$ cat src/rtl/id_ex_stage_if.sv
// -----------------------------------------------------------------------------
// id_ex_stage_if
//
// Purpose
//   Bundles the decode-side inputs and the EX-side outputs of the ID/EX
//   pipeline register. This leaves the stage module with only clk and rst as
//   scalar ports.
//
// Parameters
//   DW  datapath width of register operands, immediate and PC
//   RW  register-select width
//
// Signals
//   id_valid                      decode stage holds a real instruction
//   id_read1data / id_read2data   operands from the bypassing register file
//   id_read1sel  / id_read2sel    source registers of the decode instruction
//   id_uses_rs   / id_uses_rt     instruction really consumes read1 / read2
//   id_wrsel                      destination register
//   id_regwrite / id_memread      writes a register / is a load
//   id_imm / id_pc                immediate and PC+2
//   id_err                        register-file error for this instruction
//   flush                         branch/jump redirect, kills decode instr
//   ex_hold                       downstream cannot accept, freeze EX
//   ex_*                          registered EX-stage control and data
//   stall_id                      combinational hold request to IF/ID
//   stall_cnt                     saturating count of load-use bubbles
//
// Modports
//   master  the decode/pipeline-control side, which drives id_*, flush and
//           ex_hold
//   slave   the id_ex_stage itself
// -----------------------------------------------------------------------------
interface id_ex_stage_if #(
    parameter int DW = 16,
    parameter int RW = 3
);
    // Decode-side fields
    logic          id_valid;
    logic [DW-1:0] id_read1data;
    logic [DW-1:0] id_read2data;
    logic [RW-1:0] id_read1sel;
    logic [RW-1:0] id_read2sel;
    logic          id_uses_rs;
    logic          id_uses_rt;
    logic [RW-1:0] id_wrsel;
    logic          id_regwrite;
    logic          id_memread;
    logic [DW-1:0] id_imm;
    logic [DW-1:0] id_pc;
    logic          id_err;

    // Pipeline control
    logic          flush;
    logic          ex_hold;

    // EX-side registered fields
    logic          ex_valid;
    logic          ex_regwrite;
    logic          ex_memread;
    logic          ex_err;
    logic [DW-1:0] ex_read1data;
    logic [DW-1:0] ex_read2data;
    logic [DW-1:0] ex_imm;
    logic [DW-1:0] ex_pc;
    logic [RW-1:0] ex_wrsel;

    // Hazard reporting
    logic          stall_id;
    logic [7:0]    stall_cnt;

    modport master (
        output id_valid, id_read1data, id_read2data, id_read1sel, id_read2sel,
               id_uses_rs, id_uses_rt, id_wrsel, id_regwrite, id_memread,
               id_imm, id_pc, id_err, flush, ex_hold,
        input  ex_valid, ex_regwrite, ex_memread, ex_err, ex_read1data,
               ex_read2data, ex_imm, ex_pc, ex_wrsel, stall_id, stall_cnt
    );

    modport slave (
        input  id_valid, id_read1data, id_read2data, id_read1sel, id_read2sel,
               id_uses_rs, id_uses_rt, id_wrsel, id_regwrite, id_memread,
               id_imm, id_pc, id_err, flush, ex_hold,
        output ex_valid, ex_regwrite, ex_memread, ex_err, ex_read1data,
               ex_read2data, ex_imm, ex_pc, ex_wrsel, stall_id, stall_cnt
    );
endinterface

$ cat src/rtl/id_ex_stage.sv
// -----------------------------------------------------------------------------
// id_ex_stage
//
// Purpose
//   ID/EX pipeline register with load-use hazard detection.
//   - A load sitting in EX whose destination feeds an operand of the
//     instruction in decode forces one bubble into EX. In the same cycle it
//     asks IF/ID to hold the instruction.
//   - flush kills the decode instruction. It always wins, even over ex_hold.
//   - ex_hold freezes the whole EX register and the bubble counter.
//   - stall_cnt counts inserted load-use bubbles and saturates at 255.
//
// Ports
//   clk  single clock, rising edge
//   rst  asynchronous, active-high reset; clears EX register and stall_cnt
//   bus  id_ex_stage_if.slave (decode inputs, control, EX outputs)
//
// Per-edge priority: rst > flush > ex_hold > load-use > normal capture.
// -----------------------------------------------------------------------------
module id_ex_stage #(
    parameter int DW = 16,
    parameter int RW = 3
) (
    input  logic         clk,
    input  logic         rst,
    id_ex_stage_if.slave bus
);

    // Everything the EX register holds. The all-zero value is a bubble.
    typedef struct packed {
        logic          valid;
        logic          regwrite;
        logic          memread;
        logic          err;
        logic [DW-1:0] read1data;
        logic [DW-1:0] read2data;
        logic [DW-1:0] imm;
        logic [DW-1:0] pc;
        logic [RW-1:0] wrsel;
    } ex_reg_t;

    // The one update the EX register performs on this edge, in priority order.
    typedef enum logic [1:0] {
        ACT_FLUSH,    // redirect: load a bubble
        ACT_HOLD,     // downstream busy: keep everything
        ACT_BUBBLE,   // load-use: load a bubble and count it
        ACT_CAPTURE   // normal: take the decode instruction
    } ex_action_t;

    localparam logic [7:0] CNT_MAX = 8'hFF;

    ex_reg_t    ex_q;
    ex_reg_t    ex_d;
    ex_reg_t    id_fields;
    ex_action_t action;
    logic [7:0] stall_cnt_q;
    logic       src1_hit;
    logic       src2_hit;
    logic       load_use;

    // ---------------------------------------------------------------------
    // Hazard detection
    // ---------------------------------------------------------------------
    // Full-width select compare. Register 0 is an ordinary register here,
    // so a load to r0 followed by a read of r0 still stalls.
    assign src1_hit = bus.id_uses_rs && (bus.id_read1sel == ex_q.wrsel);
    assign src2_hit = bus.id_uses_rt && (bus.id_read2sel == ex_q.wrsel);

    assign load_use = ex_q.valid && ex_q.memread && ex_q.regwrite &&
                      bus.id_valid && (src1_hit || src2_hit);

    // IF/ID holds whenever EX will not take the decode instruction, unless
    // that instruction is being flushed anyway.
    assign bus.stall_id = !bus.flush && (bus.ex_hold || load_use);

    // ---------------------------------------------------------------------
    // Next-state selection
    // ---------------------------------------------------------------------
    // The decode instruction as EX would capture it. Side-effecting control
    // bits are forced low for an invalid slot, so garbage on the decode bus
    // cannot write a register or start a load later.
    always_comb begin
        id_fields           = '0;
        id_fields.valid     = bus.id_valid;
        id_fields.regwrite  = bus.id_valid && bus.id_regwrite;
        id_fields.memread   = bus.id_valid && bus.id_memread;
        id_fields.err       = bus.id_valid && bus.id_err;
        id_fields.read1data = bus.id_read1data;
        id_fields.read2data = bus.id_read2data;
        id_fields.imm       = bus.id_imm;
        id_fields.pc        = bus.id_pc;
        id_fields.wrsel     = bus.id_wrsel;
    end

    always_comb begin
        // NOTE: every combinational output gets a default first. A path that
        // leaves it unassigned would make synthesis infer a latch.
        action = ACT_CAPTURE;
        if (bus.flush) begin
            action = ACT_FLUSH;
        end else if (bus.ex_hold) begin
            action = ACT_HOLD;
        end else if (load_use) begin
            action = ACT_BUBBLE;
        end
    end

    always_comb begin
        ex_d = ex_q;
        case (action)
            ACT_FLUSH:   ex_d = '0;
            ACT_HOLD:    ex_d = ex_q;
            ACT_BUBBLE:  ex_d = '0;
            ACT_CAPTURE: ex_d = id_fields;
            default:     ex_d = '0;
        endcase
    end

    // ---------------------------------------------------------------------
    // State
    // ---------------------------------------------------------------------
    // NOTE: the reset is asynchronous, so the outputs go to zero as soon as
    // rst rises, without waiting for clk. It also discards any instruction
    // that was being held.
    always_ff @(posedge clk or posedge rst) begin
        if (rst) begin
            // NOTE: sequential state uses non-blocking assignments only.
            // This way every register samples pre-edge values.
            ex_q        <= '0;
            stall_cnt_q <= '0;
        end else begin
            ex_q <= ex_d;
            if (action == ACT_BUBBLE && stall_cnt_q != CNT_MAX) begin
                stall_cnt_q <= stall_cnt_q + 8'd1;
            end
        end
    end

    // ---------------------------------------------------------------------
    // Outputs
    // ---------------------------------------------------------------------
    assign bus.ex_valid     = ex_q.valid;
    assign bus.ex_regwrite  = ex_q.regwrite;
    assign bus.ex_memread   = ex_q.memread;
    assign bus.ex_err       = ex_q.err;
    assign bus.ex_read1data = ex_q.read1data;
    assign bus.ex_read2data = ex_q.read2data;
    assign bus.ex_imm       = ex_q.imm;
    assign bus.ex_pc        = ex_q.pc;
    assign bus.ex_wrsel     = ex_q.wrsel;
    assign bus.stall_cnt    = stall_cnt_q;

endmodule

$ cat src/flat_wrapper.sv
// flat-port wrapper written by rule: the top's interface ports become plain ports
module id_ex_stage_flat 
#(
    parameter int DW = 16,
    parameter int RW = 3
)
  (clk, rst, bus_id_valid, bus_id_read1data, bus_id_read2data, bus_id_read1sel, bus_id_read2sel, bus_id_uses_rs, bus_id_uses_rt, bus_id_wrsel, bus_id_regwrite, bus_id_memread, bus_id_imm, bus_id_pc, bus_id_err, bus_flush, bus_ex_hold, bus_ex_valid, bus_ex_regwrite, bus_ex_memread, bus_ex_err, bus_ex_read1data, bus_ex_read2data, bus_ex_imm, bus_ex_pc, bus_ex_wrsel, bus_stall_id, bus_stall_cnt);
  id_ex_stage_if #(.DW(DW), .RW(RW)) bus_i ();
  input  logic clk;
  input  logic rst;
  input wire logic [$bits(bus_i.id_valid)-1:0] bus_id_valid;
  input wire logic [$bits(bus_i.id_read1data)-1:0] bus_id_read1data;
  input wire logic [$bits(bus_i.id_read2data)-1:0] bus_id_read2data;
  input wire logic [$bits(bus_i.id_read1sel)-1:0] bus_id_read1sel;
  input wire logic [$bits(bus_i.id_read2sel)-1:0] bus_id_read2sel;
  input wire logic [$bits(bus_i.id_uses_rs)-1:0] bus_id_uses_rs;
  input wire logic [$bits(bus_i.id_uses_rt)-1:0] bus_id_uses_rt;
  input wire logic [$bits(bus_i.id_wrsel)-1:0] bus_id_wrsel;
  input wire logic [$bits(bus_i.id_regwrite)-1:0] bus_id_regwrite;
  input wire logic [$bits(bus_i.id_memread)-1:0] bus_id_memread;
  input wire logic [$bits(bus_i.id_imm)-1:0] bus_id_imm;
  input wire logic [$bits(bus_i.id_pc)-1:0] bus_id_pc;
  input wire logic [$bits(bus_i.id_err)-1:0] bus_id_err;
  input wire logic [$bits(bus_i.flush)-1:0] bus_flush;
  input wire logic [$bits(bus_i.ex_hold)-1:0] bus_ex_hold;
  output wire logic [$bits(bus_i.ex_valid)-1:0] bus_ex_valid;
  output wire logic [$bits(bus_i.ex_regwrite)-1:0] bus_ex_regwrite;
  output wire logic [$bits(bus_i.ex_memread)-1:0] bus_ex_memread;
  output wire logic [$bits(bus_i.ex_err)-1:0] bus_ex_err;
  output wire logic [$bits(bus_i.ex_read1data)-1:0] bus_ex_read1data;
  output wire logic [$bits(bus_i.ex_read2data)-1:0] bus_ex_read2data;
  output wire logic [$bits(bus_i.ex_imm)-1:0] bus_ex_imm;
  output wire logic [$bits(bus_i.ex_pc)-1:0] bus_ex_pc;
  output wire logic [$bits(bus_i.ex_wrsel)-1:0] bus_ex_wrsel;
  output wire logic [$bits(bus_i.stall_id)-1:0] bus_stall_id;
  output wire logic [$bits(bus_i.stall_cnt)-1:0] bus_stall_cnt;
  assign bus_i.id_valid = bus_id_valid;
  assign bus_i.id_read1data = bus_id_read1data;
  assign bus_i.id_read2data = bus_id_read2data;
  assign bus_i.id_read1sel = bus_id_read1sel;
  assign bus_i.id_read2sel = bus_id_read2sel;
  assign bus_i.id_uses_rs = bus_id_uses_rs;
  assign bus_i.id_uses_rt = bus_id_uses_rt;
  assign bus_i.id_wrsel = bus_id_wrsel;
  assign bus_i.id_regwrite = bus_id_regwrite;
  assign bus_i.id_memread = bus_id_memread;
  assign bus_i.id_imm = bus_id_imm;
  assign bus_i.id_pc = bus_id_pc;
  assign bus_i.id_err = bus_id_err;
  assign bus_i.flush = bus_flush;
  assign bus_i.ex_hold = bus_ex_hold;
  assign bus_ex_valid = bus_i.ex_valid;
  assign bus_ex_regwrite = bus_i.ex_regwrite;
  assign bus_ex_memread = bus_i.ex_memread;
  assign bus_ex_err = bus_i.ex_err;
  assign bus_ex_read1data = bus_i.ex_read1data;
  assign bus_ex_read2data = bus_i.ex_read2data;
  assign bus_ex_imm = bus_i.ex_imm;
  assign bus_ex_pc = bus_i.ex_pc;
  assign bus_ex_wrsel = bus_i.ex_wrsel;
  assign bus_stall_id = bus_i.stall_id;
  assign bus_stall_cnt = bus_i.stall_cnt;
  id_ex_stage #(.DW(DW), .RW(RW)) u_core (.clk(clk), .rst(rst), .bus(bus_i));
endmodule
$ cat config.mk
export PLATFORM = ihp-sg13g2
export DESIGN_NAME = id_ex_stage_flat
export DESIGN_NICKNAME = d
export VERILOG_FILES = /design/src/rtl/id_ex_stage_if.sv /design/src/rtl/id_ex_stage.sv /design/src/flat_wrapper.sv
export SDC_FILE = /design/constraint.sdc
export NUM_CORES = 1
export LEC_CHECK = 0
export BUFFER_PORTS_ARGS = -buffer_cell sg13g2_buf_2
export CAP_MARGIN = 20
export CORE_UTILIZATION = 40
export CTS_CLUSTER_DIAMETER = 40
export CTS_CLUSTER_SIZE = 4
export DETAILED_ROUTE_END_ITERATION = 8
export GPL_TIMING_DRIVEN = 1
export HOLD_SLACK_MARGIN = 0.02
export PLACE_DENSITY_LB_ADDON = 0.2
export RECOVER_POWER = 100
export SLEW_MARGIN = 15
export SYNTH_ARGS = -nofsm -noshare
export SYNTH_HDL_FRONTEND = slang
export SYNTH_SLANG_ARGS = --single-unit
$ cat constraint.sdc
create_clock -name clk -period 5 [get_ports clk]
set_input_delay 0.75 -clock clk [delete_from_list [all_inputs] [get_ports clk]]
set_output_delay 0.75 -clock clk [all_outputs]
set_load 0.005 [all_outputs]
# == After elaboration in Yosys (flattened, before gate mapping) ==
# Index checks and enable logic that the tools add are counted.
# Widths: inputs -> output; s select.
# word_totals
ff_bits,79
wordCells,37
in_bits,83
out_inout_bits,80
# op_classes
reduce_logical,16
n_addsub,1
eq_ne,6
mux,4
# op_table
cell,count
$pmux 71 s2,1
$logic_and 1x1->1,11
$add 8x1->8 const B,1
$ne 8x8->1 const B,1
$eq 3x3->1,2
$eq 2x2->1 const B,2
$mux 2,2
$eq 2x1->1 const B,1
$logic_not 2->1,1
$logic_or 1x1->1,2
$reduce_or 2->1,1
$logic_not 1->1,1
$mux 1,1

# == Longest topological paths before layout ==
# Gate-level depths: netlist of run 1.
# logic_depth
word_depth,10
ltp_mapped,7
mapped_depth_nobuf,5

# == Worst setup path after synthesis of run 1 ==
# Ideal clock, no wire load.
# synth_path
path_type,input to output
startpoint,in bus_id_read1sel[0]
endpoint,out bus_stall_id
path_buffers,0
arrival_time_ns,1.197
required_ns,4.250
slack_ns,3.053
cell_stages,5
cell_sequence,xnor2_1 > nand4_1 > a21oi_2 > nor2_1 > nor2_1
# synth_between
elab_chain_len,6
# synth_rtl
element,line_no,rtl
"start, declared",flat_wrapper.sv:14,input wire logic [$bits(bus_i.id_read1sel)-1:0] bus_id_read1sel;
$eq 3x3->1,id_ex_stage.sv:66,assign src1_hit = bus.id_uses_rs && (bus.id_read1sel == ex_q.wrsel);
$logic_and 1x1->1,id_ex_stage.sv:66,
$logic_or 1x1->1,id_ex_stage.sv:70,bus.id_valid && (src1_hit || src2_hit);
$logic_and 1x1->1,id_ex_stage.sv:70,
$logic_or 1x1->1,id_ex_stage.sv:74,assign bus.stall_id = !bus.flush && (bus.ex_hold || load_use);
$logic_and 1x1->1,id_ex_stage.sv:74,
"end, declared",flat_wrapper.sv:35,output wire logic [$bits(bus_i.stall_id)-1:0] bus_stall_id;
# No other way between the ends.

# == Final worst setup path of run 1 ==
# Same ends and word-level chain as after synthesis.

==> results of run 1 <==
[state kept, by name, indices dropped and copies added (netlist names)]
signal	count
u_core.bus.stall_cnt	8
u_core.bus.ex_imm	16
u_core.bus.ex_read2data	16
u_core.bus.ex_wrsel	3
u_core.bus.ex_regwrite	1
u_core.bus.ex_read1data	16
u_core.bus.ex_valid	1
u_core.bus.ex_err	1
u_core.bus.ex_memread	1
u_core.bus.ex_pc	16
[worst max path at each step]
stage | startpoint | end | cells past startpoint
2_1_floorplan | rst | u_core.bus.ex_err | 1
3_3_place_gp | bus_id_read1sel[0] | u_core.bus.ex_pc[1] | 10
3_5_place_dp | bus_id_read1sel[0] | u_core.bus.ex_imm[8] | 10
4_1_cts | bus_id_read1sel[0] | bus_stall_id | 7
5_1_grt | bus_id_read2sel[2] | bus_stall_id | 7
6_report | bus_id_read1sel[0] | bus_stall_id | 7
[kinds of logic after synthesis]
group	share of synthesized area
and+or+nand+nor	0.151
DFF	0.640
AOI/OAI and AO/OA	0.151
buffers and inverters	0.0246
xor gates and xnor gates	0.0240
muxes	0.00900
[Yosys cell counts]
cell / n
a21oi_2: 1
nand2b_1: 2
nand4_1: 7
nor2_2: 1
and3_1: 1
nand2_1: 5
dfrbpq_1: 79
buf_1: 11
and2_1: 72
nor3_1: 1
nor2b_1: 1
xnor2_1: 10
a21o_1: 71
nand3_1: 5
nor2_1: 3
and4_1: 1
buf_4: 4
or2_1: 1
inv_1: 2
mux2_1: 3
[where the power goes]
part / switching [mW] / total (mW) / internal [mW]
registers: 0.0104 / 0.901 / 0.890
logic: 0.0406 / 0.0864 / 0.0457
clock network: 0.157 / 0.399 / 0.241
total: 0.208 / 1.39 / 1.18
[area by class of cell]
| type | count | area [µm²] |
|---|---|---|
| inverters | 2 | 10.9 |
| clock buffers | 17 | 392 |
| flip-flops and latches | 79 | 3870 |
| clock inverters | 1 | 5.44 |
| multi-input cells | 185 | 2020 |
| repair buffers | 193 | 1550 |
| fillers | 842 | 6960 |
[worst max-delay path: cells and delay by family]
family	cells	cell delay, ps
AO/OA/AOI/OAI	1	160
XOR/XNOR	1	80
buffers and inverters	2	130
AND/OR/NAND/NOR	3	280
[layer usage]
layer | vias up | part of all wire
Metal1 | 1407 | -
Metal2 | 1200 | 0.51
Metal4 | 0 | 0.0040
Metal3 | 8 | 0.49
Metal5 | - | 0
[stage by stage]
step                      power [mW]   util  setup slack [ps]  hold WS, ps
after floorplan                0.946      -              2670          277
after global placement          1.00  0.514              2740          282
after detailed placement        1.00  0.514              2660          286
after CTS                       1.40  0.541              2860          295
after global routing            1.43  0.530              2770          322
final                           1.39  0.530              2840          295
==> flow_summary.yaml, run 1 <==
drt:
  viasPerCell: 5.48
  drc: 0
  wire_per_inst_um: 27.7
  drt-metal2-wl_mm: 6.68
  dr.pass1.iters: 4
  first_iter_violations: 92
  wl_metal3_mm: 6.47
  drt.antenna.violating_nets: 0
  vias: 2615
  wl_mm: 13.2
  dr_wl_metal4_um: 53
timing:
  min_period_ps: 2160
  finalSetupViolCount: 0
  period_share: 0.431
  rsz0062_at_grt: "false"
  slew_violations: 0
  fmaxAchievable_mhz: 464
  fin_tns_setup_ps: 0
  fanout_violations: 1
  fin_skew_ps: 4.90
  hold_viol: 0
  max_slew_margin: 0.870
  worst_pin_slew_ps: 326
status:
  run_status: "complete, but fails checks"
  failed_checks: "fanout limit"
power:
  power_density_nw_per_um2: 177
  peakVddDrop_uv: 2440
  p_leak_nw: 479
clock_tree:
  h-tree-depth: 4
  numCtsBuffers: 17
  cts_tree: "built"
  clkSinkCount: 79
  post_cts_resized: 0
  cts_hold_buf: 0
  clockRootBuffer: "buf_4"
  cts.clk_slew.worst_paths_ps: 30
  clockBufferDepth: 2
  postCtsSetupRepairBufs: 0
  clkLatencyLatePin_ps: 330
global_route:
  antenna_found_initial: 0
  busiest_layer: "Metal2"
  use_metal4: 0
  grtUsagemetal3: 0.127
  grt_pass1_vias: 2975
  grt_usage: 0.0735
  grt_pass1_wl_mm: 20.1
  grt_max_degree: 17
  grt-ovfl-total: 0
  grt_use_metal2: 0.172
job:
  max-cap-violations: 0
setup_path:
  slowest_stage: "nand4_1"
  r2r_end: "u_core.bus.ex_pc[1]"
  crit_fanout: 3
  cp_data_arrival_time_ps: 1410
  path_cells: "buf_2 -> xnor2_1 -> nand4_1 -> a21oi_1 -> nor2_1 -> nor2_1 -> buf_1"
  reg2reg_depth: 9
  crit_type: "input port to primary output"
  crit_required_ps: 4250
  r2r_slack_ps: 3200
  rr_startpoint: "u_core.bus.ex_wrsel[2]"
  crit_path_end_kind: "primary output"
  crit_path_frequent_cell: "nor2_1"
  slowest_delay_ps: 160
  critPathLaunchType: "input port"
synth:
  ys_seq_area_frac: 0.640
  syn-mean-instance-area_um2: 21.5
  synth_warnings: 1
  syn_area_um2: 6050
  synthCells: 281
  yosys-top-cells-area: "dfrbpq_1 (64%), a21o_1 (15%), and2_1 (11%), xnor2_1 (2.4%), buf_1 (1.3%)"
  yosys.area.top_type: "dfrbpq_1"
  synth_cell_types: 20
  synth_top_area_frac: 0.640
  ys_ff_latch: 79
  syn_nets: 364
final_layout:
  syn2layout_area_growth_pct: 29.7
  final_cells: 477
  mostFrequentLayoutCell: "buf_1"
  drive_gt1_frac: 0.205
  final_cell_area_um2: 7850
  diodes: 0
  fin_nets: 561
  layout_common_cells: "buf_1 (112), buf_2 (81), dfrbpq_1 (79)"
floorplanning:
  start_util: 0.409
  dieArea_um2: 25000
  io_pins: 163
  rows: 32
  n_tap_cell: 0
  die_h_um: 158
  fp.dieW_um: 158
  coreArea_um2: 14800
place:
  dp_cells: 459
  port_buffers: 162
  place_area_um2: 7610
  dp_hpwl_mm: 10.7
  gp_congestion: 0.568
worst_hold_path:
  hold_path_class: "flip-flop to flip-flop"
  hold_start: "u_core.bus.stall_cnt[3]"
  min_path_cells: 1
  whs_endpoint: "u_core.bus.stall_cnt[3]"
Power figures use the tool's default switching activity.
==> run 2: changes to the inputs <==
clock period = 1.75 ns   (was 5 ns; I/O delays follow)
==> run 2 against run 1 <==
Net effect: the flow still finishes with violations (fanout limit); critical endpoint unchanged; final area up 0.92%; sequential cell count did not move; utilization grew 0.49 points; worst setup slack lost 2600 ps; sequential power grew to 2.9 times the previous value; clock power rose to 2.8 times the previous value; worst hold slack worse by 170 ps; first-iteration DRC count is 29% lower; combinational power grew to 2.9 times the previous value; via count about the same; count of clock-buffer cells in the layout is the same; global-route usage about the same.
==> flow_summary.yaml, run 2 (synthesis gave the netlist of run 1 again) <==
floorplanning:
  start_util: 0.409
  fp.dieW_um: 158
  die_h_um: 158
  rows: 32
  coreArea_um2: 14800
  dieArea_um2: 25000
  n_tap_cell: 0
  io_pins: 163
clock_tree:
  numCtsBuffers: 17
  h-tree-depth: 4
  cts_tree: "built"
  clockBufferDepth: 2
  cts.clk_slew.worst_paths_ps: 30
  clkLatencyLatePin_ps: 320
  postCtsSetupRepairBufs: 0
  clockRootBuffer: "buf_4"
  cts_hold_buf: 0
  post_cts_resized: 0
  clkSinkCount: 79
place:
  dp_slack_ps: 233
  gp_congestion: 0.571
  dp_hpwl_mm: 10.9
  port_buffers: 162
  place_area_um2: 7690
timing:
  worst_slack_ps: 282
  slew_violations: 0
  worst_pin_slew_ps: 398
  fin_skew_ps: 2.11
  fanout_violations: 1
  fmaxAchievable_mhz: 681
  max_slew_margin: 0.841
  rsz0062_at_grt: "false"
  fin_tns_setup_ps: 0
  min_period_ps: 1470
  hold_viol: 0
  whs_ps: 123
  period_share: 0.839
  finalSetupViolCount: 0
power:
  peakVddDrop_uv: 6290
  power_density_nw_per_um2: 500
  p_leak_nw: 471
  p_total_mw: 3.96
drt:
  vias: 2614
  drt.antenna.violating_nets: 0
  dr.pass1.iters: 4
  first_iter_violations: 65
  drt-metal2-wl_mm: 6.70
  drc: 0
  dr_wl_metal4_um: 83
  wl_mm: 13.4
  viasPerCell: 5.40
  wire_per_inst_um: 27.7
  wl_metal3_mm: 6.60
global_route:
  antenna_found_initial: 0
  grt_pass1_wl_mm: 20.5
  grt_max_degree: 17
  grt_pass1_vias: 3033
  grt_usage: 0.0739
  grt-ovfl-total: 0
final_layout:
  syn2layout_area_growth_pct: 30.9
  drive_gt1_frac: 0.211
  diodes: 0
  final_cell_area_um2: 7920
  fillers: 863
  layout_common_cells: "buf_1 (115), buf_2 (84), dfrbpq_1 (79)"
  mostFrequentLayoutCell: "buf_1"
  fin_nets: 568
setup_path:
  crit_path_end_kind: "primary output"
  critPathLaunchType: "flip-flop"
  cp_data_arrival_time_ps: 1210
  crit_fanout: 4
  crit_required_ps: 1490
  crit_type: "flip-flop to primary output"
job:
  max-cap-violations: 0
status:
  run_status: "complete, but fails checks"
  failed_checks: "fanout limit"
worst_hold_path:
  hold_path_class: "input port to flip-flop"
[run 2: changes by cell type in the layout (fill, tap and decap cells not counted), sizes merged]
cell | before | now
buf | 210 | 217
[run 2: worst paths after layout]
| path | from | end | slack, ps | cells after the start |
|---|---|---|---|---|
| hold / removal | bus_id_read1data[15] | u_core.bus.ex_read1data[15] | 120 | 2 |
| setup / recovery | u_core.bus.ex_wrsel[2] | bus_stall_id | 280 | 6 |
| setup reg to reg | u_core.bus.ex_wrsel[2] | u_core.bus.ex_pc[8] | 290 | 7 |
| hold reg to reg | u_core.bus.stall_cnt[3] | u_core.bus.stall_cnt[3] | 290 | 1 |
| max in group asynchronous | rst | u_core.bus.ex_imm[0] | 910 | 4 |
| min in group asynchronous | rst | u_core.bus.ex_read1data[12] | 320 | 2 |
[run 2: power by group]
part	switching (mW)	internal, mW	total [mW]
clock	0.445	0.688	1.13
sequential	0.0294	2.54	2.57
combinational	0.119	0.135	0.254
[run 2: area by class of cell]
| type | instances | area, µm² | share of cell area |
|---|---|---|---|
| clock buffer | 17 | 392 | 0.0495 |
| clock inverter | 1 | 5.44 | 0.000687 |
| inverter | 2 | 10.9 | 0.00137 |
| multi-input combinational | 185 | 2020 | 0.255 |
| sequential | 79 | 3870 | 0.489 |
| timing repair buffer | 200 | 1620 | 0.205 |
[run 2: metrics by stage]
| step | instances | utilization |
|---|---|---|
| floorplan | 281 | - |
| global placement | 466 | 0.519 |
| detailed placement | 466 | 0.519 |
| CTS | 484 | 0.546 |
| global route | 484 | 0.535 |
| finish | 484 | 0.535 |
[run 2: worst max-delay path: stages (launching register included)]
cell	delay (ps)
dfrbpq_1	240
xnor2_1	120
nand4_1	150
a21oi_1	160
nor2_1	60
nor2_1	60
buf_1	90
[run 2: routing by layer]
layer	GRT usage	share of wire
Metal2	0.168	0.50
Metal3	0.131	0.49
Metal4	0.000736	0.0062
Metal5	0	0
==> run 3: changes to the inputs <==
clock period = 1.3 ns   (was 1.75 ns; I/O delays follow)
==> run 3 against run 2 <==
Net effect: die area is the same; cell count rose by 7.6%; sequential share of layout area shrank 2.9 points; non-clock buffer count increased by 37; sequential power increased by 35%; wire length increased by 4.4%; register-to-register slack lost 260 ps; largest cell class unchanged; count of clock-buffer cells in the layout unchanged; combinational power grew 57%; global-route usage increased by 0.065 points; final area increased by 6.5%; worst hold slack got worse by 73 ps; the flow finishes with violations (fanout limit, setup timing).
==> flow_summary.yaml, run 3 (synthesis gave the netlist of run 1 again) <==
status:
  run_status: "complete, but fails checks"
  failed_checks: "fanout limit, setup timing"
global_route:
  grt-ovfl-total: 0
  grt_usage: 0.0746
  grt_max_degree: 17
  antenna_found_initial: 0
  grt_pass1_vias: 3009
  grt_pass1_wl_mm: 20.5
power:
  p_clk_frac: 0.284
  p_int_mw: 4.58
  p_leak_nw: 448
  p_sw_uw: 815
  power_density_nw_per_um2: 640
  peakVddDrop_uv: 8640
  pwr-share-seq: 0.642
  comb_power_share: 0.074
  swShare: 0.151
clock_tree:
  clockRootBuffer: "buf_4"
  numCtsBuffers: 17
  cts_tree: "built"
  clockBufferDepth: 2
  cts.clk_slew.worst_paths_ps: 30
  h-tree-depth: 4
  clkSinkCount: 79
  clkLatencyLatePin_ps: 330
timing:
  fmaxAchievable_mhz: 740
  fin_skew_ps: 5.88
  worst_pin_slew_ps: 250
  fanout_violations: 1
  min_period_ps: 1350
  rsz0062_at_grt: "true"
  slew_violations: 0
  finalSetupViolCount: 1
  max_slew_margin: 0.900
  period_share: 1.04
  whs_ps: 49.4
  worst_slack_ps: -52.1
  fin_tns_setup_ps: -52.1
  hold_viol: 0
drt:
  vias: 2738
  drt.antenna.violating_nets: 0
  wire_per_inst_um: 26.8
  drc: 0
  dr.pass1.iters: 4
  first_iter_violations: 122
  wl_mm: 14.0
  viasPerCell: 5.26
place:
  port_buffers: 162
  place_area_um2: 7750
  gp_congestion: 0.578
  dp_hpwl_mm: 11.1
  dp_cells: 474
setup_path:
  reg2reg_depth: 8
  slowest_stage: "nand4_1"
  crit_path_end_kind: "primary output"
  r2r_slack_ps: 30
  r2r_end: "u_core.bus.ex_imm[8]"
  crit_required_ps: 1110
  cp_data_arrival_time_ps: 1160
  critPathLaunchType: "flip-flop"
  rr_startpoint: "u_core.bus.ex_wrsel[2]"
  slowest_delay_ps: 210
  path_cells: "xnor2_1 -> nand4_1 -> a21oi_2 -> nor2_2 -> nor2_2 -> buf_2"
  startpoint: "u_core.bus.ex_wrsel[2]"
  crit_fanout: 3
  crit_type: "flip-flop to primary output"
  crit_end: "bus_stall_id"
  crit_path_frequent_cell: "nor2_2"
final_layout:
  final_cells: 521
  layout_common_cells: "buf_1 (120), buf_2 (92), dfrbpq_1 (76)"
  post-route-util: 0.570
  drive_gt1_frac: 0.226
  fin_nets: 605
  final_cell_area_um2: 8430
  mostFrequentLayoutCell: "buf_1"
  diodes: 0
  syn2layout_area_growth_pct: 39.4
floorplanning:
  rows: 32
  n_tap_cell: 0
  fp.dieW_um: 158
  die_h_um: 158
  io_pins: 163
  start_util: 0.409
  dieArea_um2: 25000
  coreArea_um2: 14800
job:
  max-cap-violations: 0
worst_hold_path:
  hold_path_class: "input port to flip-flop"
## run 3: changes by cell type in the layout (fill, tap and decap cells not counted), sizes merged
| cell | change |
|---|---|
| buf | +14 |
| dlygate4sd3 | +23 |
## run 3: timing repair
| action | CTS | global route |
|---|---|---|
| pin swaps | 3 | 5 |
| gates resized for setup | 3 | 6 |
| endpoints found under the setup margin | 1 | 29 |
| hold endpoints to repair | 0 | 23 |
| setup buffers | 3 | 3 |
| hold buffers | 0 | 23 |
## run 3: layout make-up
class / instances / area [µm²]
fillers: 842 / 6370
flip-flops and latches: 79 / 3880
repair buffers: 237 / 2110
multi-input cells: 185 / 2040
clock buffers: 17 / 392
inverters: 2 / 10.9
clock inverters: 1 / 5.44
## run 3: power by group through the flow
stage	Clock, mW	Sequential, mW	Combinational [mW]
after floorplan	0	3.49	0.141
after global placement	0	3.50	0.375
after detailed placement	0	3.50	0.380
after CTS	1.57	3.47	0.383
after global routing	1.68	3.47	0.442
final	1.53	3.46	0.399
## run 3: worst min path at each step
stage	startpoint	end	slack [ps]	depth (start not counted)
2_1_floorplan	u_core.bus.stall_cnt[3]	u_core.bus.stall_cnt[3]	280	1
3_3_place_gp	u_core.bus.stall_cnt[3]	u_core.bus.stall_cnt[3]	280	1
3_5_place_dp	u_core.bus.stall_cnt[3]	u_core.bus.stall_cnt[3]	280	1
4_1_cts	bus_id_read2data[11]	u_core.bus.ex_read2data[11]	30	2
5_1_grt	bus_id_read2data[4]	u_core.bus.ex_read2data[4]	20	2
6_report	bus_id_read1data[12]	u_core.bus.ex_read1data[12]	50	2
## run 3: per-stage QoR
| step | power, mW | setup slack, ps |
|---|---|---|
| floorplan | 3.63 | 210 |
| global placement | 3.87 | 95.0 |
| detailed placement | 3.88 | 46.4 |
| CTS | 5.42 | -2.78 |
| global route | 5.59 | -116 |
| finish | 5.40 | -52.1 |
## run 3: worst max-delay path: cells and delay by family (launching register included)
family	cells	cell delay (ps)
XOR/XNOR	1	90
AND/OR/NAND/NOR	3	320
flip-flops	1	200
AO/OA/AOI/OAI	1	130
buffers and inverters	1	80
## run 3: per-layer routing
layer	routed length [µm]	up-vias	global-route usage
Metal1	-	1496	-
Metal2	7260	1226	0.179
Metal3	6600	16	0.125
Metal4	108	0	0
Metal5	0	-	0
